**src/rtl/fm_wm_adj_reader.sv**
```systemverilog
// fm_wm_adj_reader: drains the FM*WM*ADJ result memory after done_comb.
// Each node row is reduced to the index of its largest element, and one
// (node, class) pair per row goes out on a valid/ready handshake. done_read
// is raised once the last row has been accepted.
// Build option: define FM_WM_ADJ_SIGNED_ARGMAX_EN to compare elements as
// two's-complement signed values; the default compares them unsigned.
//
// state   | meaning
// --------+-----------------------------------------------------------
// IDLE    | waiting for done_comb; node and read address held at 0
// ISSUE   | read address driven from the current node index
// CAPTURE | memory data valid; argmax latched, class_valid set
// OUT     | result held until the consumer accepts it
// DONE    | done_read high until done_comb drops

module fm_wm_adj_reader #(
    parameter int FEATURE_ROWS   = 6,
    parameter int NUM_OF_NODES   = 6,
    parameter int WEIGHT_COLS    = 3,
    parameter int DOT_PROD_WIDTH = 16,
    parameter int FEATURE_WIDTH  = $clog2(FEATURE_ROWS),
    parameter int NODE_W         = $clog2(NUM_OF_NODES),
    parameter int CLASS_W        = (WEIGHT_COLS > 1) ? $clog2(WEIGHT_COLS) : 1
) (
    input  logic                      clk,
    input  logic                      reset,
    input  logic                      done_comb,
    input  logic [DOT_PROD_WIDTH-1:0] fm_wm_adj_out [0:WEIGHT_COLS-1],
    output logic [FEATURE_WIDTH-1:0]  read_row_adj,
    output logic                      class_valid,
    input  logic                      class_ready,
    output logic [NODE_W-1:0]         class_node,
    output logic [CLASS_W-1:0]        class_idx,
    output logic                      done_read
);

    typedef enum logic [2:0] {IDLE, ISSUE, CAPTURE, OUT, DONE} state_t;

    localparam logic [NODE_W-1:0] LAST_NODE = NODE_W'(NUM_OF_NODES - 1);

    state_t                     state, state_nxt;
    logic [NODE_W-1:0]          node, node_nxt;
    logic [FEATURE_WIDTH-1:0]   row_nxt;
    logic                       valid_nxt;
    logic [NODE_W-1:0]          cnode_nxt;
    logic [CLASS_W-1:0]         cidx_nxt;
    logic                       done_nxt;
    logic [DOT_PROD_WIDTH-1:0]  best_val;
    logic [CLASS_W-1:0]         best_idx;

    // Argmax scan from column 0 upward; strict compare keeps the lowest index on ties.
    always_comb begin
        best_val = fm_wm_adj_out[0];
        best_idx = '0;
        for (int c = 1; c < WEIGHT_COLS; c++) begin
`ifdef FM_WM_ADJ_SIGNED_ARGMAX_EN
            if ($signed(fm_wm_adj_out[c]) > $signed(best_val)) begin
`else
            if (fm_wm_adj_out[c] > best_val) begin
`endif
                best_val = fm_wm_adj_out[c];
                best_idx = CLASS_W'(c);
            end
        end
    end

    // State and all outputs are registered; the read address never follows inputs combinationally.
    always_ff @(posedge clk or negedge reset) begin
        if (!reset) begin
            state        <= IDLE;
            node         <= '0;
            read_row_adj <= '0;
            class_valid  <= 1'b0;
            class_node   <= '0;
            class_idx    <= '0;
            done_read    <= 1'b0;
        end else begin
            state        <= state_nxt;
            node         <= node_nxt;
            read_row_adj <= row_nxt;
            class_valid  <= valid_nxt;
            class_node   <= cnode_nxt;
            class_idx    <= cidx_nxt;
            done_read    <= done_nxt;
        end
    end

    // Next-state and next-output logic; everything holds unless a state changes it.
    always_comb begin
        state_nxt = state;
        node_nxt  = node;
        row_nxt   = read_row_adj;
        valid_nxt = class_valid;
        cnode_nxt = class_node;
        cidx_nxt  = class_idx;
        done_nxt  = done_read;
        unique case (state)
            IDLE: begin
                node_nxt = '0;
                row_nxt  = '0;
                if (done_comb) state_nxt = ISSUE;
            end
            ISSUE: begin
                row_nxt   = FEATURE_WIDTH'(node);
                state_nxt = CAPTURE;
            end
            CAPTURE: begin
                cidx_nxt  = best_idx;
                cnode_nxt = node;
                valid_nxt = 1'b1;
                state_nxt = OUT;
            end
            OUT: begin
                // done_comb is deliberately ignored here so a started sweep always finishes
                if (class_valid && class_ready) begin
                    valid_nxt = 1'b0;
                    if (node == LAST_NODE) begin
                        done_nxt  = 1'b1;
                        state_nxt = DONE;
                    end else begin
                        node_nxt  = node + 1'b1;
                        state_nxt = ISSUE;
                    end
                end
            end
            DONE: begin
                if (!done_comb) begin
                    done_nxt  = 1'b0;
                    state_nxt = IDLE;
                end
            end
            default: state_nxt = IDLE;
        endcase
    end

endmodule

```
**config.mk**
```make
export PLATFORM = ihp-sg13g2
export DESIGN_NAME = fm_wm_adj_reader
export DESIGN_NICKNAME = d
export VERILOG_FILES = /design/src/rtl/fm_wm_adj_reader.sv
export SDC_FILE = /design/constraint.sdc
export NUM_CORES = 1
export LEC_CHECK = 0
export BUFFER_PORTS_ARGS = -buffer_cell sg13g2_buf_4
export CAP_MARGIN = 30
export CORE_ASPECT_RATIO = 0.7
export CORE_MARGIN = 20
export CORE_UTILIZATION = 59
export DETAILED_ROUTE_END_ITERATION = 10
export GPL_ROUTABILITY_DRIVEN = 0
export GPL_TIMING_DRIVEN = 0
export PLACE_DENSITY = 0.9
export SLEW_MARGIN = 0
export SYNTH_ARGS = -nofsm -noshare
export SYNTH_HDL_FRONTEND = slang
export SYNTH_SLANG_ARGS = --single-unit
```
**constraint.sdc**
```tcl
create_clock -name clk -period 4.56 [get_ports clk]
set_clock_uncertainty 0.2 [all_clocks]
set_input_delay 0.912 -clock clk [delete_from_list [all_inputs] [get_ports clk]]
set_output_delay 0.912 -clock clk [all_outputs]
set_load 0.005 [all_outputs]
```
==> results_dict.tcl <==
set metrics [dict create \
    status "completed" \
    clock-sinks 16 \
    fin_crit_sh 0.7179 \
    peakVddDrop_mv 1.760 \
    wl_metal2_mm 4.018 \
    post-synth-top-area-cell "dfrbpq_1" \
    synthDistinctLibCells 31 \
    synth_seq_cells 16 \
    routedWlPerCell_um 24.36 \
    synth.avg_cell_area_um2 12.47 \
    n_antenna_cell 0 \
    drive_above_1_share 0.2130 \
    cts.clk_slew.worst_paths_ps 40 \
    synth_ff_type "dfrbpq_1" \
    worstMarginPinSlew_ps 271.9 \
    sw_frac_of_total 0.2914 \
    fmax_ghz 0.3055 \
    dr.pass1.iters 5 \
    layout.nets 392 \
    yosys_warnings 1 \
    ios 62 \
    clkPwrFrac 0.115 \
    wl_metal3_mm 3.815 \
    endpoint_kind "flip-flop" \
    synth_cells 265 \
    internal_power_uw 439.9 \
    yosys-top-cells-count "nand2_1 (31), o21ai_1 (29), nand2b_1 (25), inv_1 (19), nor2_1 (18)" \
    timing.critical_path.slowest_stage_cell "or4_1" \
    nWellTaps 0 \
    cpMostUsedCell "o21ai_1" \
    yosys.area.top_type_share 0.2372 \
    post-route-util 0.8520 \
    crit_chain "buf_4, nor2_1, o21ai_1, or4_1, nor2b_2, a21o_1, buf_4, buf_16, buf_1, nand2_1, o21ai_1, xnor2_1, nand3_1, a221oi_1, or3_1, o21ai_1, mux2_1" \
    synth_nets 317 \
    cts_buffer_depth 2 \
    clk_latency_ps 180 \
    antenna_found_initial 0 \
    mappedNetlistArea_mm2 0.003304 \
    grt_pass1_vias 2105 \
    dp_hpwl_mm 6.950 \
    cts_tree "built" \
    h-tree-depth 2 \
    overflow 0 \
    dpl_cell_area_mm2 0.004240 \
    postRouteAntennaNets 0 \
    maxSlewViolCount 0 \
    crit_type "in2reg" \
    pwr-share-seq 0.452 \
    synth_area_leaders "dfrbpq_1 (24%), o21ai_1 (8.0%), mux2_1 (7.7%)" \
    grt_pass1_wl_mm 13.05 \
    io_buffers 61 \
    postCtsSetupBuffers 0 \
    final_cell_area_mm2 0.004313 \
    fanout_violations 0 \
    die_h_um 102.6 \
    start_util 0.6527 \
    die_x_um 129.4 \
    grt_max_degree 9 \
    vias 2078 \
    fin_tns_setup_ps 0 \
    p_per_area_mw_per_mm2 144.0 \
    cts_hold_buf 0 \
    drt_iter0_markers 137 \
    cp-start-kind "input port" \
    synthMostInstantiatedCell "nand2_1" \
    routed_wl_mm 8.232 \
    core_mm2 0.005062 \
    p_leak_nw 83.24 \
    crit_arrival_ps 3140 \
    cp.required_ps 4430 \
    root_buffer "buf_4" \
    cts_resized 0 \
    rsz0062_at_grt "no" \
    r2r_slack_ps 2970 \
    max_slew_margin 0.8916 \
    grt_usage 0.08615 \
    placementRows 15 \
    drv_cap 0 \
    drt_drc_violations_left 0 \
    p_comb_frac 0.434 \
    vias_per_cell 6.148 \
    finalSetupViolCount 0 \
    slowest_delay_ps 270 \
    top_layer "Metal5" \
    cts_buffers 5 \
    min_path_type "reg2reg" \
    area_delta_synth_final_pct 30.53 \
    min_period_ps 3273 \
    synth_seq_area_share 0.2372 \
    cp_max_fo 8 \
    die-area_mm2 0.01328 \
    p_switching_uw 180.9 \
    final-hold-violation-count 0 \
    dr_wl_metal4_um 379 \
]
[cell usage in the layout, fill, tap and decap left out]
cell      count
a21o_1        2
a21oi_1      14
a21oi_2       1
a221oi_1      9
a22oi_1       3
and2_1        2
and3_1        2
buf_1        12
buf_16        1
buf_2         1
buf_4        67
dfrbpq_1     16
inv_1        19
mux2_1       14
nand2_1      31
nand2b_1     25
nand3_1       9
nand3b_1      2
nand4_1       4
nor2_1       18
nor2b_1      12
nor2b_2       1
nor3_1       10
nor4_1        3
nor4_2        1
o21ai_1      29
or2_1         2
or3_1         2
or4_1         3
xnor2_1      14
xor2_1        9
[layout make-up]
class	instances	area, um2
buffer	8	105.2
timing repair buffer	68	936.2
multi-input combinational	222	2312
fill	204	749.3
sequential	16	783.8
inverter	19	103.4
clock buffer	5	72.58
[path summary, 6_finish.rpt]
| check | to | startpoint | cells after the start |
|---|---|---|---|
| max in group asynchronous | class_idx[1]$_DFFE_PN0P_ | reset | 3 |
| worst max-delay path | class_idx[0]$_DFFE_PN0P_ | fm_wm_adj_out[31] | 17 |
| worst min register to register | read_row_adj[1]$_DFFE_PN0P_ | read_row_adj[1]$_DFFE_PN0P_ | 2 |
| worst max register to register | node[0]$_DFFE_PN0P_ | state[0]$_DFFE_PN0P_ | 9 |
| min in group asynchronous | read_row_adj[0]$_DFFE_PN0P_ | reset | 1 |
| worst min-delay path | read_row_adj[1]$_DFFE_PN0P_ | read_row_adj[1]$_DFFE_PN0P_ | 2 |
[registers in the layout (all words and copies together), names as in the netlist]
signal / count
class_idx: 2
class_node: 3
class_valid: 1
done_read: 1
node: 3
read_row_adj: 3
state: 3
[metal layers]
| metal | track usage | vias up |
|---|---|---|
| Metal5 | 0 | - |
| Metal4 | 0.001386 | 2 |
| Metal3 | 0.1468 | 101 |
| Metal2 | 0.2017 | 896 |
| Metal1 | - | 1079 |
[cell families after synthesis]
family                 count (synthesis)  share of synthesized area
XOR/XNOR                              23                     0.1010
AND/OR/NAND/NOR                      127                     0.3421
buffers and inverters                 27                    0.06315
AO/OA/AOI/OAI                         58                     0.1795
multiplexers                          14                    0.07688
flip-flops                            16                     0.2372
[worst max-delay path: cells and delay by family]
| family | cells | cell delay [ps] |
|---|---|---|
| AOI/OAI and AO/OA | 5 | 640 |
| xor gates and xnor gates | 1 | 130 |
| buffers and inverters | 4 | 440 |
| muxes | 1 | 120 |
| and+or+nand+nor | 6 | 900 |
[per-stage QoR]
stage | power, mW | std cells | setup slack, ps | hold WS, ps
after CTS | 0.6217 | 338 | 1317 | 88.47
after global placement | 0.5288 | 326 | 1297 | 75.36
final | 0.6209 | 338 | 1287 | 86.54
after floorplan | 0.4305 | 265 | 1591 | 70.10
after detailed placement | 0.5474 | 333 | 1123 | 78.64
after global routing | 0.6550 | 338 | 1126 | 98.23
[power by group through the flow]
stage	logic, mW	clock network, mW	registers [mW]
2_1_floorplan	0.156	0	0.275
3_3_place_gp	0.249	0	0.280
3_5_place_dp	0.266	0	0.282
4_1_cts	0.269	0.0722	0.281
5_1_grt	0.293	0.0781	0.284
6_report	0.269	0.0712	0.280
Power figures use the tool's default switching activity.
